$ cat src/rtl/core_pkg.sv
// core_pkg: shared opcode, PC-update and sequencer-state definitions for the RV32I core.
package core_pkg;
    localparam logic [31:0] RESET_PC_DEFAULT = 32'h0000_0000;

    localparam logic [6:0] OP_LUI    = 7'b0110111;
    localparam logic [6:0] OP_AUIPC  = 7'b0010111;
    localparam logic [6:0] OP_JAL    = 7'b1101111;
    localparam logic [6:0] OP_JALR   = 7'b1100111;
    localparam logic [6:0] OP_BRANCH = 7'b1100011;
    localparam logic [6:0] OP_LOAD   = 7'b0000011;
    localparam logic [6:0] OP_STORE  = 7'b0100011;
    localparam logic [6:0] OP_OPIMM  = 7'b0010011;
    localparam logic [6:0] OP_OP     = 7'b0110011;

    localparam logic [1:0] PCOP_INV = 2'b00;
    localparam logic [1:0] PCOP_SEQ = 2'b01;
    localparam logic [1:0] PCOP_REL = 2'b10;
    localparam logic [1:0] PCOP_ABS = 2'b11;

    typedef enum logic [2:0] {S_FETCH, S_DECODE, S_EXEC, S_WB, S_PARK, S_TRAP} state_e;

    function automatic logic is_legal(input logic [6:0] op);
        return op inside {OP_LUI, OP_AUIPC, OP_JAL, OP_JALR, OP_BRANCH,
                          OP_LOAD, OP_STORE, OP_OPIMM, OP_OP};
    endfunction
endpackage

$ cat src/rtl/instr_field_decode.sv
// instr_field_decode: splits an RV32I instruction word into the fields the sequencer needs.
module instr_field_decode
    import core_pkg::*;
(
    input  logic [31:0] instr,
    output logic [6:0]  opcode,
    output logic [4:0]  rd,
    output logic [19:0] imm20,
    output logic        legal,
    output logic        writes_rd
);
    assign opcode    = instr[6:0];
    assign rd        = instr[11:7];
    assign imm20     = instr[31:12];
    assign legal     = is_legal(opcode);
    assign writes_rd = legal && rd != 5'd0 && !(opcode inside {OP_BRANCH, OP_STORE});
endmodule

$ cat src/rtl/exec_sequencer.sv
// exec_sequencer: multi-cycle fetch/decode/execute/write-back FSM that owns the
// architectural PC, the retire counter and the register-file write strobe.
module exec_sequencer
    import core_pkg::*;
#(
    parameter logic [31:0] RESET_PC = RESET_PC_DEFAULT
) (
    input  logic        clk,
    input  logic        rst_n,
    input  logic        halt,
    output logic        imem_req,
    output logic [31:0] imem_addr,
    input  logic        imem_ack,
    input  logic [31:0] imem_rdata,
    output logic [6:0]  ex_op,
    output logic [19:0] ex_imm20,
    output logic [31:0] ex_pc,
    input  logic [31:0] ex_result,
    input  logic [1:0]  ex_pcop,
    input  logic [31:0] ex_target,
    output logic        rf_we,
    output logic [4:0]  rf_waddr,
    output logic [31:0] rf_wdata,
    output logic [31:0] pc,
    output logic [31:0] retired,
    output logic        illegal
);
    state_e      state_q, state_d;
    logic [31:0] pc_q, pc_d, instr_q, instr_d, result_q, result_d, npc_q, npc_d;
    logic [31:0] retired_q, retired_d, next_pc;
    logic        illegal_q, illegal_d, pend_q, pend_d;
    logic [6:0]  opcode;
    logic [4:0]  rd;
    logic [19:0] imm20;
    logic        legal, writes_rd;

    instr_field_decode u_dec (
        .instr     (instr_q),
        .opcode    (opcode),
        .rd        (rd),
        .imm20     (imm20),
        .legal     (legal),
        .writes_rd (writes_rd)
    );

    assign next_pc   = ex_pcop == PCOP_ABS ? ex_target : pc_q + (ex_pcop == PCOP_REL ? ex_target : 32'd4);
    assign imem_addr = pc_q;
    assign pc        = pc_q;
    assign retired   = retired_q;
    assign illegal   = illegal_q;

    always_comb begin
        state_d   = state_q;
        pc_d      = pc_q;
        instr_d   = instr_q;
        result_d  = result_q;
        npc_d     = npc_q;
        retired_d = retired_q;
        pend_d    = 1'b0;
        imem_req  = 1'b0;
        ex_op     = '0;
        ex_imm20  = '0;
        ex_pc     = '0;
        rf_we     = 1'b0;
        rf_waddr  = '0;
        rf_wdata  = '0;
        case (state_q)
            S_FETCH: begin
                // halt only wins before a request is outstanding
                if (halt && !pend_q) begin
                    state_d = S_PARK;
                end else begin
                    imem_req = rst_n;
                    if (imem_ack) begin
                        instr_d = imem_rdata;
                        state_d = S_DECODE;
                    end else begin
                        pend_d = 1'b1;
                    end
                end
            end
            S_DECODE: begin
                ex_op    = opcode;
                ex_imm20 = imm20;
                ex_pc    = pc_q;
                state_d  = legal ? S_EXEC : S_TRAP;
            end
            S_EXEC: begin
                ex_op    = opcode;
                ex_imm20 = imm20;
                ex_pc    = pc_q;
                result_d = ex_result;
                npc_d    = next_pc;
                state_d  = (ex_pcop == PCOP_INV || next_pc[1:0] != 2'b00) ? S_TRAP : S_WB;
            end
            S_WB: begin
                rf_we     = writes_rd;
                rf_waddr  = rd;
                rf_wdata  = result_q;
                pc_d      = npc_q;
                retired_d = retired_q + 32'd1;
                state_d   = S_FETCH;
            end
            S_PARK: state_d = halt ? S_PARK : S_FETCH;
            default: state_d = state_q;
        endcase
        illegal_d = illegal_q | (state_d == S_TRAP);
    end

    always_ff @(posedge clk or negedge rst_n) begin
        if (!rst_n) begin
            state_q   <= S_FETCH;
            pc_q      <= RESET_PC;
            instr_q   <= '0;
            result_q  <= '0;
            npc_q     <= '0;
            retired_q <= '0;
            illegal_q <= 1'b0;
            pend_q    <= 1'b0;
        end else begin
            state_q   <= state_d;
            pc_q      <= pc_d;
            instr_q   <= instr_d;
            result_q  <= result_d;
            npc_q     <= npc_d;
            retired_q <= retired_d;
            illegal_q <= illegal_d;
            pend_q    <= pend_d;
        end
    end
endmodule

$ cat config.mk
export PLATFORM = ihp-sg13g2
export DESIGN_NAME = exec_sequencer
export DESIGN_NICKNAME = d
export VERILOG_FILES = /design/src/rtl/core_pkg.sv /design/src/rtl/instr_field_decode.sv /design/src/rtl/exec_sequencer.sv
export SDC_FILE = /design/constraint.sdc
export NUM_CORES = 1
export LEC_CHECK = 0
export BUFFER_PORTS_ARGS = -buffer_cell sg13g2_buf_2
export CAP_MARGIN = 20
export CORE_MARGIN = 18
export CORE_UTILIZATION = 35
export CTS_BUF_LIST = sg13g2_buf_8
export DETAILED_ROUTE_END_ITERATION = 8
export RECOVER_POWER = 50
export SLEW_MARGIN = 20
export SYNTH_ARGS = -nofsm -noshare
export SYNTH_HDL_FRONTEND = slang
export SYNTH_SLANG_ARGS = --single-unit
$ cat constraint.sdc
create_clock -name clk -period 3.05 [get_ports clk]
set_clock_uncertainty 0.05 [all_clocks]
set_input_delay 0.1525 -clock clk [delete_from_list [all_inputs] [get_ports clk]]
set_output_delay 0.1525 -clock clk [all_outputs]
set_load 0.05 [all_outputs]
======== Yosys cells after proc, flatten, opt, wreduce, memory -nomap -nowiden ========
Index checks and enable logic that the tools add are counted.
operators by class
  divide/modulo/power cells ............... 0
  bitwise gates (word level) .............. 2
  equal/unequal tests ..................... 16
  muxes and demuxes ....................... 19
  reduce and logical (&&, ||, !) cells .... 14
  multiply operators ...................... 0
  order comparisons ....................... 0
  shifts and indexed selects .............. 0
  $add $sub $neg .......................... 2
operators by type and width
  kind                                                                    number
  32-bit two-way mux                                                      4
  32-bit by 1-bit adder with 32-bit output (second input constant)        1
  32-bit adder                                                            1
  7-bit by 6-bit equality test with 1-bit output (second input constant)  3
  7-bit equality test (second input constant)                             3
  20-bit two-way mux                                                      1
  3-bit two-way mux                                                       5
  3-bit one-hot mux with 5 select lines                                   1
  7-bit by 5-bit equality test with 1-bit output (second input constant)  2
  9-bit nonzero test                                                      1
  7-bit by 2-bit equality test with 1-bit output (second input constant)  1
  7-bit two-way mux                                                       1
  3-bit by 2-bit equality test with 1-bit output (second input constant)  2
  3-bit equality test (second input constant)                             2
  1-bit two-way mux                                                       6
  5-bit two-way mux                                                       1
  5-bit nonzero test                                                      1
  2-bit equality test (second input constant)                             2
  2-bit nonzero test                                                      2
  3-bit by 1-bit equality test with 1-bit output (second input constant)  1
  1-bit logical AND                                                       3
  3-bit logical NOT                                                       1
  3-bit AND reduction                                                     1
  1-bit logical NOT                                                       2
  5 further kinds                                                         5
word-level totals
  word-level logic and storage cells ...... 61
  ROM bits ................................ 0
  register bits ........................... 165
  input bits .............................. 102
  memories ................................ 0
  memory bits (writable) .................. 0
  output and inout port bits .............. 195
  bits in latches ......................... 0

======== Longest topological paths before layout ========
Gate-level depths: netlist of the first run.
  word-level depth ........................ 10
  depth in mapped cells ................... 21
  mapped depth without buffers ............ 17

======== Hierarchy ========
Synthesis of the first run repeated with hierarchy kept, for this count alone.
second synthesis, totals
  cell total of the unflattened synthesis .. 1291
  area, all modules ....................... 19266.0 um^2
by module, submodules not included
  module              instances  area an instance (um^2)  cells an instance  seq. area each (um^2)
  exec_sequencer      1          18926.7                  1248               8083.2
  instr_field_decode  1          339.3                    43                 0.0

======== Worst setup path after synthesis of the first run ========
No wires, ideal clock.
  path kind ............................... register to register
  start ................................... reg retired_q[0], in the netlist retired[0]
  end ..................................... reg retired_q[31], in the netlist retired[31]
  data arrival time ....................... 2765 ps
  clock period less this slack ............ 2944 ps
  library setup time ...................... 129 ps
  buffers on the path ..................... 0
  setup slack ............................. 106 ps
  cell stages (with the launch flop) ...... 18
  path through ............................ dfrbpq_1 nand3_1 nor2_1 and4_1 nand3_1 nor2_2 and4_2 nand3_1 nor2_2 and4_1 nand3_1 nor2_2 and4_2 nand3_1 nor2_2 and4_1 nand2_1 xnor2_1
between the ends
  word-level cells in the longest chain between the ends .. 1
RTL lines
  element                                   RTL line               source
  start: declaration                        exec_sequencer.sv:30   logic [31:0] retired_q, retired_d, next_pc;
  start signal: assignment                  exec_sequencer.sv:126  retired_q <= retired_d;
  32-bit by 1-bit adder with 32-bit output  exec_sequencer.sv:101  retired_d = retired_q + 32'd1;
No other way between the ends.
A chain may end at the register's enable or synchronous reset.

======== Worst setup path after layout of the first run ========
  start ................................... reg pc_q[0], in the netlist imem_addr[0]
  end ..................................... reg npc_q[30]
between the ends
  word-level cells in the longest chain between the ends .. 2
RTL lines
  element                   RTL line               source
  start: declaration        exec_sequencer.sv:29   logic [31:0] pc_q, pc_d, instr_q, instr_d, result_q, result_d, npc_q, npc_d;
  start signal: assignment  exec_sequencer.sv:122  pc_q <= pc_d;
  32-bit adder              exec_sequencer.sv:46   assign next_pc = ex_pcop == PCOP_ABS ? ex_target : pc_q + (ex_pcop == PCOP_REL ? ex_target : 32'd4);
  32-bit two-way mux        exec_sequencer.sv:46
  end signal: assignment    exec_sequencer.sv:125  npc_q <= npc_d;
  end: declaration          exec_sequencer.sv:29
No other way between the ends.

==> results of run 1 <==
[routing by layer]
layer   share of wire (%)  track usage [%]  up-vias  routed length (um)
Metal5              0.031                0        -                  17
Metal4                4.2            0.345        6                2260
Metal3                 42             14.0      352               23000
Metal2                 53             23.2     5247               29000
Metal1                  -                -     5617                   -
[final cells by class]
class / instances / area share, %
clock buffers: 49 / 4.64
clock inverters: 5 / 0.109
inverters: 53 / 1.16
multi-input cells: 968 / 41.0
flip-flops and latches: 165 / 32.4
repair buffers: 566 / 20.6
[worst paths after layout]
kind	from	end	slack (ns)
worst min register to register	npc_q[9]$_DFFE_PN0P_	imem_addr[9]$_DFFE_PN0P_	0.22
worst min-delay path	ex_target[23]	npc_q[23]$_DFFE_PN0P_	0.08
min in group asynchronous	rst_n	npc_q[30]$_DFFE_PN0P_	0.36
max in group asynchronous	rst_n	result_q[14]$_DFFE_PN0P_	1.88
worst max register to register	imem_addr[0]$_DFFE_PN0P_	npc_q[30]$_DFFE_PN0P_	0.08
worst max-delay path	imem_addr[0]$_DFFE_PN0P_	npc_q[30]$_DFFE_PN0P_	0.08
[placed cells by master (no fill, tap or decap), drive strengths merged, types with 35 or more instances in the layout]
| cell type | n |
|---|---|
| nor2 | 69 |
| buf | 550 |
| dlygate4sd3 | 65 |
| o21ai | 153 |
| a21oi | 60 |
| xnor2 | 48 |
| nand3 | 42 |
| mux2 | 87 |
| dfrbpq | 165 |
| nor3 | 47 |
| a21o | 40 |
| nand2 | 104 |
| inv | 58 |
| and2 | 113 |
| a221oi | 35 |
[worst register-to-register path, stage by stage (launching register included)]
cell and delay [ns]:
dfrbpq_2 0.21, a21o_1 0.16, a221oi_1 0.15, a221oi_1 0.09, a21o_2 0.18, a21o_1 0.15
a221oi_1 0.32, o21ai_1 0.17, o21ai_1 0.13, nand4_1 0.16, a221oi_1 0.23, o21ai_1 0.13
a21o_1 0.15, o21ai_1 0.11, a21oi_2 0.09, mux2_1 0.15, nand3_1 0.07, a221oi_1 0.15
[power by group]
part	total [mW]	internal (mW)	switching, mW
sequential	4.37	3.98	0.388
combinational	3.15	1.12	2.03
clock	1.90	1.18	0.719
[state kept, by name, indices dropped and copies added (netlist names)]
name,flops
instr_q,32
pend_q,1
state_q,3
illegal,1
imem_addr,32
npc_q,32
result_q,32
retired,32
[cell families (layout without fill, tap and decap cells)]
logic type / after synthesis / in the layout
AND/OR/NAND/NOR: 501 / 501
AO/OA/AOI/OAI: 311 / 311
buffers and inverters: 218 / 673
flip-flops: 165 / 165
multiplexers: 87 / 87
XOR/XNOR: 69 / 69
[timing repair]
action | 4_1_cts | 5_1_grt
pin swaps | 1 | 28
endpoints found under the hold margin | 64 | 1
resized for setup | 0 | 9
setup buffers | 1 | 26
setup endpoints to repair | 1 | 7
cloned | 0 | 0
hold buffers | 64 | 1
==> metrics.csv, run 1 <==
stage,metric,value,unit
outcome,status,"finished, violations left",
outcome,failing checks,fanout limit,
global_route,first-pass GRT wire length,81.0,mm
detailed_routing,First-pass DRT Iterations,5,
timing,# setup viols final,0,
floorplanning,row count,62,
synth,"flops & latches, synth",165,
timing,Max Clk Rate,0.337,GHz
flow_run,Max-cap violations,0,
pwr,Total Power,9.42,mW
synth,largest family of logic cells by synthesized area,simple AND/OR/NAND/NOR gates,
global_route,GRT Util Overall,9.13,%
pwr,power density over the cells,378,mW/mm2
detailed_routing,Via density,6.21,
worst_setup_path,CP peak stage delay,0.32,ns
timing,Final Cycle Share,97.4,%
finish,Synth-to-Final Area Change,25.1,%
floorplanning,# Taps,0,
timing,final worst slack,0.0798,ns
synth,simple-gate share of the synthesized area,22.1,%
cts,TritonCTS clock tree,built,
timing,fin. max-slew vios,0,
floorplanning,die area,0.0754,mm2
cts,CTS Buf Count,49,
synth,Synthesized Nets,1453,
finish,register area,0.00809,mm2
worst_setup_path,crit path max fanout,6,
synth,yosys warns,1,
worst_setup_path,"Req. time, crit path",3.17,ns
finish,nets,1905,
finish,footprint of the multi-input gates,0.0102,mm2
worst_setup_path,"Buf+Inv Stages, Crit Path",0,
worst_setup_path,R2R depth,17,
timing,crit path time final,2.97,ns
worst_setup_path,worst endpoint data arrival time,3.09,ns
finish,layout cell share with drive strength beyond 1,16.2,%
cts,clock-pin slew on the worst setup and hold paths,0.03,ns
timing,Hold WS,0.0813,ns
synth,Synth Flop Type,dfrbpq_1,
worst_setup_path,Worst path slowest cell,a221oi_1,
finish,ant diodes,0,
floorplanning,Die Y,275,um
detailed_routing,total number of vias,11200,
synth,post-synthesis compound-gate area fraction,16.1,%
synth,most numerous cell in the Yosys netlist,dfrbpq_1,
cts,total number of H-tree levels,5,
synth,Yosys cell types,33,
global_route,pin count of the biggest net entering global routing,17,
synth,mapped cell area,0.0199,mm2
cts,clk sinks,165,
worst_setup_path,Critical Path Stages,17,
worst_setup_path,Crit Path Category,reg -> reg,
detailed_routing,DRT iter0 DRCs,822,
timing,unrepaired setup endpoints after global routing,true,
pwr,Leak,2070,nW
detailed_routing,"antenna viol nets, final",0,
floorplanning,Initial Util,35.7,%
cts,worst-skew pair later-pin latency,0.31,ns
worst_setup_path,startpoint types,flip-flop,
synth,Syn Inst Count,1351,
placed_design,port bufs,296,
detailed_routing,"wirelength, routed",54.3,mm
detailed_routing,wire per inst,30.1,um
worst_setup_path,Top delay family on crit path,compound AO/OA/AOI/OAI gates,
timing,Rel. slew slack,84.0,%
synth,top post-synthesis cells by count,"dfrbpq_1 (165), o21ai_1 (153), buf_1 (143), and2_1 (113), nand2_1 (104)",
timing,Worst-Margin Slew,0.400,ns
timing,count of final hold-check violations,0,
placed_design,Post-DP Area,0.0226,mm2
synth,register area share after synthesis,40.6,%
finish,FILL cells,3459,
finish,Final Cell Area,0.0249,mm2
finish,Final Non-Filler Cells,1806,
synth,Yosys top cell by area,dfrbpq_1,
synth,syn_area_per_cell,14.7,um2
cts,root buf cell,buf_8,
detailed_routing,drc violations,0,
cts,CTS Buffer Depth,3,
floorplanning,io pins,297,
finish,"Core Util, Final",44.7,%
worst_setup_path,critical path's most frequent cell,a221oi_1,
pwr,Worst VDD drop,12000,uV
synth,largest cells by area after synthesis,"dfrbpq_1 (41%), mux2_1 (7.9%), o21ai_1 (7.0%), buf_1 (5.2%), and2_1 (5.1%)",
placed_design,GPL Wtd Cong,0.534,
placed_design,placed insts,1660,
timing,setup TNS,0,ns
placed_design,pre-CTS WS,-0.0794,ns
global_route,vias in the first global route,11100,
synth,mux cell area share after synthesis,7.93,%
floorplanning,die width,275,um
min_path,Hold Crit Class,in -> reg,
min_path,hold path cells,4,
floorplanning,placeable core region,0.0558,mm2
worst_setup_path,CP endpoint kind,flip-flop,
synth,share of the synthesized area in the top cell type,40.6,%
worst_setup_path,CP Cell Sequence,"a21o_1, a221oi_1, a221oi_1, a21o_2, a21o_1, a221oi_1, o21ai_1, o21ai_1, nand4_1, a221oi_1, o21ai_1, a21o_1, o21ai_1, a21oi_2, mux2_1, nand3_1, a221oi_1",
global_route,antenna violations before repair,0,
global_route,grt ovf,0,
synth,xor/xnor share of the synthesized area,5.03,%
placed_design,Post-DP HPWL,42.3,mm
timing,pins over their fanout limit,1,
No activity file was read; power rests on OpenSTA's default activity.
==> inputs of run 2 (changes only) <==
--- a/config.mk
+++ b/config.mk
@@ -15,4 +15,5 @@
 export SLEW_MARGIN = 20
 export SYNTH_ARGS = -nofsm -noshare
 export SYNTH_HDL_FRONTEND = slang
+export SYNTH_HIERARCHICAL = 1
 export SYNTH_SLANG_ARGS = --single-unit
==> run 2 against run 1 <==
Compared with the run above: synthesized area shrank 3.3%; sequential share of layout area grew 1.6 points; final area shrank 4.8%; worst setup slack gained 0.19 ns; maximum frequency grew 6.7%; flip-flop and latch count is the same; power shrank 4.1%; die area shrank 2.8%; final cell count shrank 7.8%; via count shrank 7.7%; first-iteration DRC count shrank 26%; the run still ends with fanout limit unresolved; utilization shrank 0.75 points.
==> metrics.csv, run 2 <==
stage,metric,value,unit,change
outcome,status,"finished, violations left",,
outcome,failing checks,fanout limit,,
synth,register area share after synthesis,42.0,%,+1.4 points
finish,FILL cells,3355,,-3.0%
finish,Synth-to-Final Area Change,23.1,%,
detailed_routing,Metal4 WL post-DR,1.84,mm,-18%
worst_setup_path,R2R depth,14,,-3
placed_design,GPL Wtd Cong,0.546,,+2.2%
finish,Final Cell Area,0.0237,mm2,-4.8%
timing,# setup viols final,0,,unchanged
worst_setup_path,CP endpoint kind,flip-flop,,
floorplanning,row count,61,,-1.6%
worst_setup_path,crit path max fanout,5,,-1
min_path,hold path cells,3,,-1
timing,Rel. slew slack,84.0,%,about the same
global_route,GRT Util Overall,8.90,%,-0.23 points
cts,CTS Buf Count,49,,unchanged
placed_design,Post-DP HPWL,39.4,mm,-6.8%
detailed_routing,First-pass DRT Iterations,5,,unchanged
synth,yosys warns,4,,+3
timing,crit path time final,2.78,ns,-0.187 ns
flow_run,Max-cap violations,0,,unchanged
timing,Final Cycle Share,91.3,%,-6.1 points
synth,Yosys cell types,32,,-3.0%
detailed_routing,wire per inst,30.7,um,+1.9%
pwr,Leak,2030,nW,-2.0%
floorplanning,# Taps,0,,unchanged
timing,pins over their fanout limit,1,,unchanged
cts,total number of H-tree levels,5,,unchanged
timing,Hold WS,0.0675,ns,-0.0138 ns
placed_design,pre-CTS WS,0.103,ns,+0.182 ns
worst_setup_path,"Req. time, crit path",3.18,ns,about the same
pwr,power density over the cells,381,mW/mm2,+0.76%
cts,root buf cell,buf_8,,
cts,clk sinks,165,,unchanged
synth,Syn Inst Count,1291,,-4.4%
detailed_routing,"antenna viol nets, final",0,,unchanged
worst_setup_path,Crit Path Category,reg -> reg,,
finish,register area,0.00808,mm2,about the same
floorplanning,io pins,297,,unchanged
timing,final worst slack,0.267,ns,+0.187 ns
detailed_routing,total number of vias,10400,,-7.7%
detailed_routing,WL Metal3,22.3,mm,-3.3%
detailed_routing,drc violations,0,,unchanged
floorplanning,die area,0.0732,mm2,-2.8%
synth,Yosys top cell by area,dfrbpq_1,,
cts,worst-skew pair later-pin latency,0.31,ns,about the same
global_route,grt ovf,0,,unchanged
synth,largest cells by area after synthesis,"dfrbpq_1 (42%), mux2_1 (8.5%), buf_1 (6.8%), o21ai_1 (5.4%), nand2_1 (5.2%)",,
timing,Max Clk Rate,0.359,GHz,+6.7%
detailed_routing,Via density,6.22,,about the same
placed_design,port bufs,296,,unchanged
floorplanning,Initial Util,35.7,%,about the same
timing,fin. max-slew vios,0,,unchanged
global_route,antenna violations before repair,0,,unchanged
synth,share of the synthesized area in the top cell type,42.0,%,+1.4 points
timing,Worst-Margin Slew,0.401,ns,+0.00103 ns
placed_design,Post-DP Area,0.0216,mm2,-4.4%
floorplanning,die width,271,um,-1.4%
finish,layout cell share with drive strength beyond 1,16.0,%,-0.14 points
cts,TritonCTS clock tree,built,,
timing,count of final hold-check violations,0,,unchanged
floorplanning,Die Y,271,um,-1.4%
finish,"commonest non-fill, non-tap cell in the layout",buf_1,,
synth,most numerous cell in the Yosys netlist,buf_1,,
detailed_routing,"wirelength, routed",51.1,mm,-6.0%
global_route,pin count of the biggest net entering global routing,17,,unchanged
cts,CTS Buffer Depth,3,,unchanged
worst_setup_path,worst endpoint data arrival time,2.92,ns,-0.17 ns
pwr,Worst VDD drop,10500,uV,-13%
detailed_routing,DRT iter0 DRCs,605,,-26%
synth,syn_area_per_cell,14.9,um2,+1.2%
global_route,first-pass GRT wire length,75.9,mm,-6.2%
global_route,vias in the first global route,10400,,-5.6%
finish,ant diodes,0,,unchanged
cts,clock-pin slew on the worst setup and hold paths,0.03,ns,about the same
worst_setup_path,startpoint types,flip-flop,,
finish,nets,1765,,-7.3%
min_path,Hold Crit Class,in -> reg,,
finish,footprint of the multi-input gates,0.00957,mm2,-6.4%
floorplanning,placeable core region,0.0540,mm2,-3.2%
timing,setup TNS,0,ns,unchanged
synth,"flops & latches, synth",165,,unchanged
synth,top post-synthesis cells by count,"buf_1 (180), dfrbpq_1 (165), nand2_1 (138), o21ai_1 (115), and2_1 (97)",,
synth,Synth Flop Type,dfrbpq_1,,
synth,mapped cell area,0.0193,mm2,-3.3%
finish,most frequent cells in the layout,"buf_1 (228), buf_2 (211), dfrbpq_1 (165), nand2_1 (138), o21ai_1 (115)",,
detailed_routing,WL Metal2,26.9,mm,-7.1%
synth,Synthesized Nets,1393,,-4.1%
[run 2: changes by cell type after synthesis, moves of 6 or more]
cell      before  now
xnor2_1       48   60
a21oi_1       58   67
a221oi_1      35   21
nor2_1        65   37
nand2_1      104  138
and2_1       113   97
buf_1        143  180
nor3_1        47   35
a22oi_1       23   30
inv_1         53   47
buf_2         12    1
o21ai_1      153  115
nor2b_1       32   14
[run 2: final cells by class]
| class | count | share of cell area, % |
|---|---|---|
| Clock inverter | 5 | 0.115 |
| Sequential cell | 165 | 34.1 |
| Timing Repair Buffer | 504 | 19.5 |
| Multi-Input combinational cell | 896 | 40.3 |
| Inverter | 47 | 1.08 |
| Clock buffer | 49 | 4.87 |
[run 2: logic make-up (layout without fill, tap and decap cells)]
| logic type | count (synthesis) | in the layout | synth area share, % |
|---|---|---|---|
| DFF | 165 | 165 | 42.0 |
| AOI/OAI and AO/OA | 268 | 268 | 14.1 |
| muxes | 90 | 90 | 8.48 |
| and+or+nand+nor | 458 | 458 | 21.0 |
| buffers and inverters | 230 | 605 | 8.40 |
| xor gates and xnor gates | 80 | 80 | 6.03 |
[run 2: worst paths after layout]
kind,endpoint,slack (ns),start
worst max-delay path,retired[31]$_DFFE_PN0P_,0.27,state_q[0]$_DFF_PN0_
worst min-delay path,npc_q[31]$_DFFE_PN0P_,0.07,ex_target[31]
worst max register to register,retired[31]$_DFFE_PN0P_,0.27,state_q[0]$_DFF_PN0_
worst min register to register,imem_addr[17]$_DFFE_PN0P_,0.23,npc_q[17]$_DFFE_PN0P_
max in group asynchronous,imem_addr[15]$_DFFE_PN0P_,1.82,rst_n
min in group asynchronous,result_q[11]$_DFFE_PN0P_,0.27,rst_n
[run 2: critical path, cell delays in order (launching register included)]
cell      delay [ns]
dfrbpq_1        0.22
nand3b_1        0.15
nor4_2          0.22
nand4_1         0.22
nor4_2          0.18
nand4_1         0.20
nor2_2          0.15
and4_2          0.24
nand3_1         0.14
nor2_2          0.12
nand3_1         0.15
nor3_2          0.17
and4_2          0.24
nand3_1         0.10
xnor2_1         0.11
[run 2: timing repair]
item / 4_1_cts / 5_1_grt
hold buffers: 65 / 0
hold endpoints to repair: 65 / 0
setup endpoints to repair: 0 / 2
gates resized for setup: 0 / 0
setup buffers: 0 / 4
[run 2: metal layers]
| metal | share of wire (%) | vias to the layer above | GRT usage [%] |
|---|---|---|---|
| Metal1 | - | 5194 | - |
| Metal2 | 53 | 4861 | 22.1 |
| Metal3 | 44 | 302 | 14.2 |
| Metal4 | 3.6 | 0 | 0.158 |
| Metal5 | 0 | - | 0 |
[run 2: stage by stage]
stage                     power (mW)  util (%)  instances
final                           9.04      43.9       1666
after floorplan                 6.37         -       1291
after detailed placement        7.18      40.0       1543
after global routing            9.50      43.9       1666
after global placement          7.15      40.0       1543
after CTS                       9.14      44.2       1662
[run 2: where the power goes]
part,internal [mW],switching (mW)
Sequential,3.80,0.336
Clock,1.18,0.698
Combinational,1.05,1.97
==> inputs of run 3 (changes only) <==
--- a/config.mk
+++ b/config.mk
@@ -5,11 +5,12 @@
 export SDC_FILE = /design/constraint.sdc
 export NUM_CORES = 1
 export LEC_CHECK = 0
+export ABC_CLOCK_PERIOD_IN_PS = 3050
 export BUFFER_PORTS_ARGS = -buffer_cell sg13g2_buf_2
 export CAP_MARGIN = 20
 export CORE_MARGIN = 18
 export CORE_UTILIZATION = 35
-export CTS_BUF_LIST = sg13g2_buf_8
+export CTS_BUF_LIST = sg13g2_buf_16
 export DETAILED_ROUTE_END_ITERATION = 8
 export RECOVER_POWER = 50
 export SLEW_MARGIN = 20
==> constraint.sdc (replaced) <==
create_clock -name clk -period 3.05 [get_ports clk]
set_clock_uncertainty 0.05 [all_clocks]
set_input_delay 0.1525 -clock clk [delete_from_list [all_inputs] [get_ports clk]]
set_output_delay 0.1525 -clock clk [all_outputs]
set_load 0.1 [all_outputs]
==> run 3 against run 2 <==
Compared with the run above: maximum frequency is essentially flat; wire length grew 0.23%; sequential power is essentially flat; largest power group unchanged; the run still ends with fanout limit unresolved; die area is the same; flip-flop and latch count is the same; final area grew 4.7%; critical path type unchanged; register-to-register slack is essentially flat; first-iteration DRC count grew 10%; final cell count grew 0.42%; clock power grew 72%.
==> metrics.csv, run 3 (synthesis results as in run 2) <==
stage,metric,value,unit,change
cts,CTS Buffer Depth,3,,unchanged
worst_setup_path,CP Cell Sequence,"nand3_1, nor4_2, nand4_1, buf_2, nor4_2, nand4_1, nor2_2, and4_2, nand3_1, nor2_2, nand3_1, nor3_2, and4_2, nand3_1, xnor2_1",,
cts,worst-skew pair later-pin latency,0.29,ns,-0.02 ns
placed_design,Post-DP HPWL,39.9,mm,+1.2%
finish,layout cell share with drive strength beyond 1,16.0,%,about the same
timing,Rel. slew slack,80.7,%,-3.3 points
floorplanning,row count,61,,unchanged
floorplanning,die area,0.0732,mm2,unchanged
global_route,first-pass GRT wire length,76.7,mm,+1.0%
finish,Synth-to-Final Area Change,28.9,%,
placed_design,GPL Wtd Cong,0.551,,+1.0%
timing,# setup viols final,0,,unchanged
worst_setup_path,Worst path slowest cell,nor4_2,,
timing,pins over their fanout limit,1,,unchanged
global_route,pin count of the biggest net entering global routing,17,,unchanged
placed_design,pre-CTS WS,0.139,ns,+0.0363 ns
floorplanning,io pins,297,,unchanged
min_path,Hold Crit Class,in -> reg,,
cts,clock-pin slew on the worst setup and hold paths,0.02,ns,about the same
worst_setup_path,CP endpoint kind,flip-flop,,
finish,ant diodes,0,,unchanged
global_route,antenna violations before repair,0,,unchanged
timing,final worst slack,0.266,ns,-0.000801 ns
detailed_routing,drc violations,0,,unchanged
pwr,power density over the cells,454,mW/mm2,+19%
floorplanning,Initial Util,35.7,%,unchanged
detailed_routing,wire per inst,30.6,um,-0.19%
timing,Hold WS,0.0788,ns,+0.0113 ns
cts,total number of H-tree levels,5,,unchanged
worst_setup_path,startpoint types,flip-flop,,
placed_design,port bufs,296,,unchanged
finish,nets,1772,,+0.40%
detailed_routing,DRT iter0 DRCs,666,,+10%
pwr,Leak,2000,nW,-1.3%
global_route,GRT Util Overall,8.97,%,+0.070 points
outcome,failing checks,fanout limit,,
detailed_routing,total number of vias,10300,,-0.53%
timing,count of final hold-check violations,0,,unchanged
detailed_routing,"wirelength, routed",51.2,mm,+0.23%
worst_setup_path,Crit Path Category,reg -> reg,,
floorplanning,Die Y,271,um,unchanged
worst_setup_path,crit path max fanout,5,,unchanged
detailed_routing,"antenna viol nets, final",0,,unchanged
floorplanning,placeable core region,0.0540,mm2,unchanged
detailed_routing,First-pass DRT Iterations,5,,unchanged
timing,fin. max-slew vios,0,,unchanged
flow_run,Max-cap violations,0,,unchanged
global_route,vias in the first global route,10500,,+0.17%
global_route,grt ovf,0,,unchanged
cts,clk sinks,165,,unchanged
cts,CTS Buf Count,49,,unchanged
timing,crit path time final,2.78,ns,+0.000801 ns
finish,most frequent cells in the layout,"buf_1 (234), buf_2 (212), dfrbpq_1 (165), nand2_1 (138), o21ai_1 (115)",,
outcome,status,"finished, violations left",,
cts,root buf cell,buf_16,,
worst_setup_path,worst endpoint data arrival time,2.90,ns,-0.02 ns
timing,setup TNS,0,ns,unchanged
finish,"commonest non-fill, non-tap cell in the layout",buf_1,,
worst_setup_path,Top delay family on crit path,simple AND/OR/NAND/NOR gates,,
worst_setup_path,"Buf+Inv Stages, Crit Path",1,,+1
detailed_routing,Via density,6.16,,-0.95%
pwr,Worst VDD drop,12600,uV,+20%
worst_setup_path,"Req. time, crit path",3.17,ns,about the same
timing,Final Cycle Share,91.3,%,about the same
cts,CTS-repair resized insts,0,,unchanged
finish,"Core Util, Final",46.0,%,+2.1 points
worst_setup_path,critical path's most frequent cell,nand3_1,,
floorplanning,# Taps,0,,unchanged
cts,TritonCTS clock tree,built,,
floorplanning,die width,271,um,unchanged
worst_setup_path,CP peak stage delay,0.24,ns,about the same
timing,Worst-Margin Slew,0.484,ns,+0.0828 ns
timing,Max Clk Rate,0.359,GHz,about the same
==> run 3: changes by cell type in the layout (fill, tap and decap cells not counted), sizes merged <==
cell	change
buf	+7
==> run 3: layer usage <==
| metal | track usage, % | wire length, um | vias to the layer above |
|---|---|---|---|
| Metal1 | - | - | 5202 |
| Metal2 | 22.2 | 26700 | 4801 |
| Metal3 | 14.3 | 22800 | 297 |
| Metal4 | 0.129 | 1710 | 2 |
| Metal5 | 0 | 44 | - |
==> run 3: report_power, final <==
group          switching (mW)  internal (mW)
registers               0.327           3.80
logic                    2.85           1.06
clock network           0.908           2.33
==> run 3: path summary, 6_finish.rpt <==
check / from / to / slack, ns / cells past startpoint
min reg2reg: retired[31]$_DFFE_PN0P_ / retired[31]$_DFFE_PN0P_ / 0.22 / 1
max: retired[0]$_DFFE_PN0P_ / retired[31]$_DFFE_PN0P_ / 0.27 / 15
max in group asynchronous: rst_n / npc_q[23]$_DFFE_PN0P_ / 1.77 / 5
max reg2reg: retired[0]$_DFFE_PN0P_ / retired[31]$_DFFE_PN0P_ / 0.27 / 15
min: ex_target[31] / npc_q[31]$_DFFE_PN0P_ / 0.08 / 3
min in group asynchronous: rst_n / result_q[20]$_DFFE_PN0P_ / 0.17 / 1
==> run 3: worst min-delay path, delay by kind of cell <==
family | cells | cell delay (ns)
AOI/OAI and AO/OA | 2 | 0.16
buffers and inverters | 1 | 0.07
==> run 3: layout make-up <==
| cell class | instances | area [um2] |
|---|---|---|
| Fill cell | 3229 | 29200 |
| Multi-Input combinational cell | 896 | 9570 |
| Sequential cell | 165 | 8080 |
| Timing Repair Buffer | 511 | 4680 |
| Clock buffer | 49 | 2220 |
| Inverter | 47 | 256 |
| Clock inverter | 5 | 27.2 |
==> run 3: per-stage QoR <==
step,cells,power (mW),area (um2)
2_1_floorplan,1291,7.24,19300
3_3_place_gp,1546,8.02,21600
3_5_place_dp,1546,8.06,21600
4_1_cts,1665,11.4,24900
5_1_grt,1673,11.7,24800
6_report,1673,11.3,24800
==> run 3: repair_timing <==
action / CTS / global route
endpoints found under the setup margin: 0 / 3
endpoints found under the hold margin: 65 / 0
setup buffers: 0 / 8
hold buffers: 65 / 0
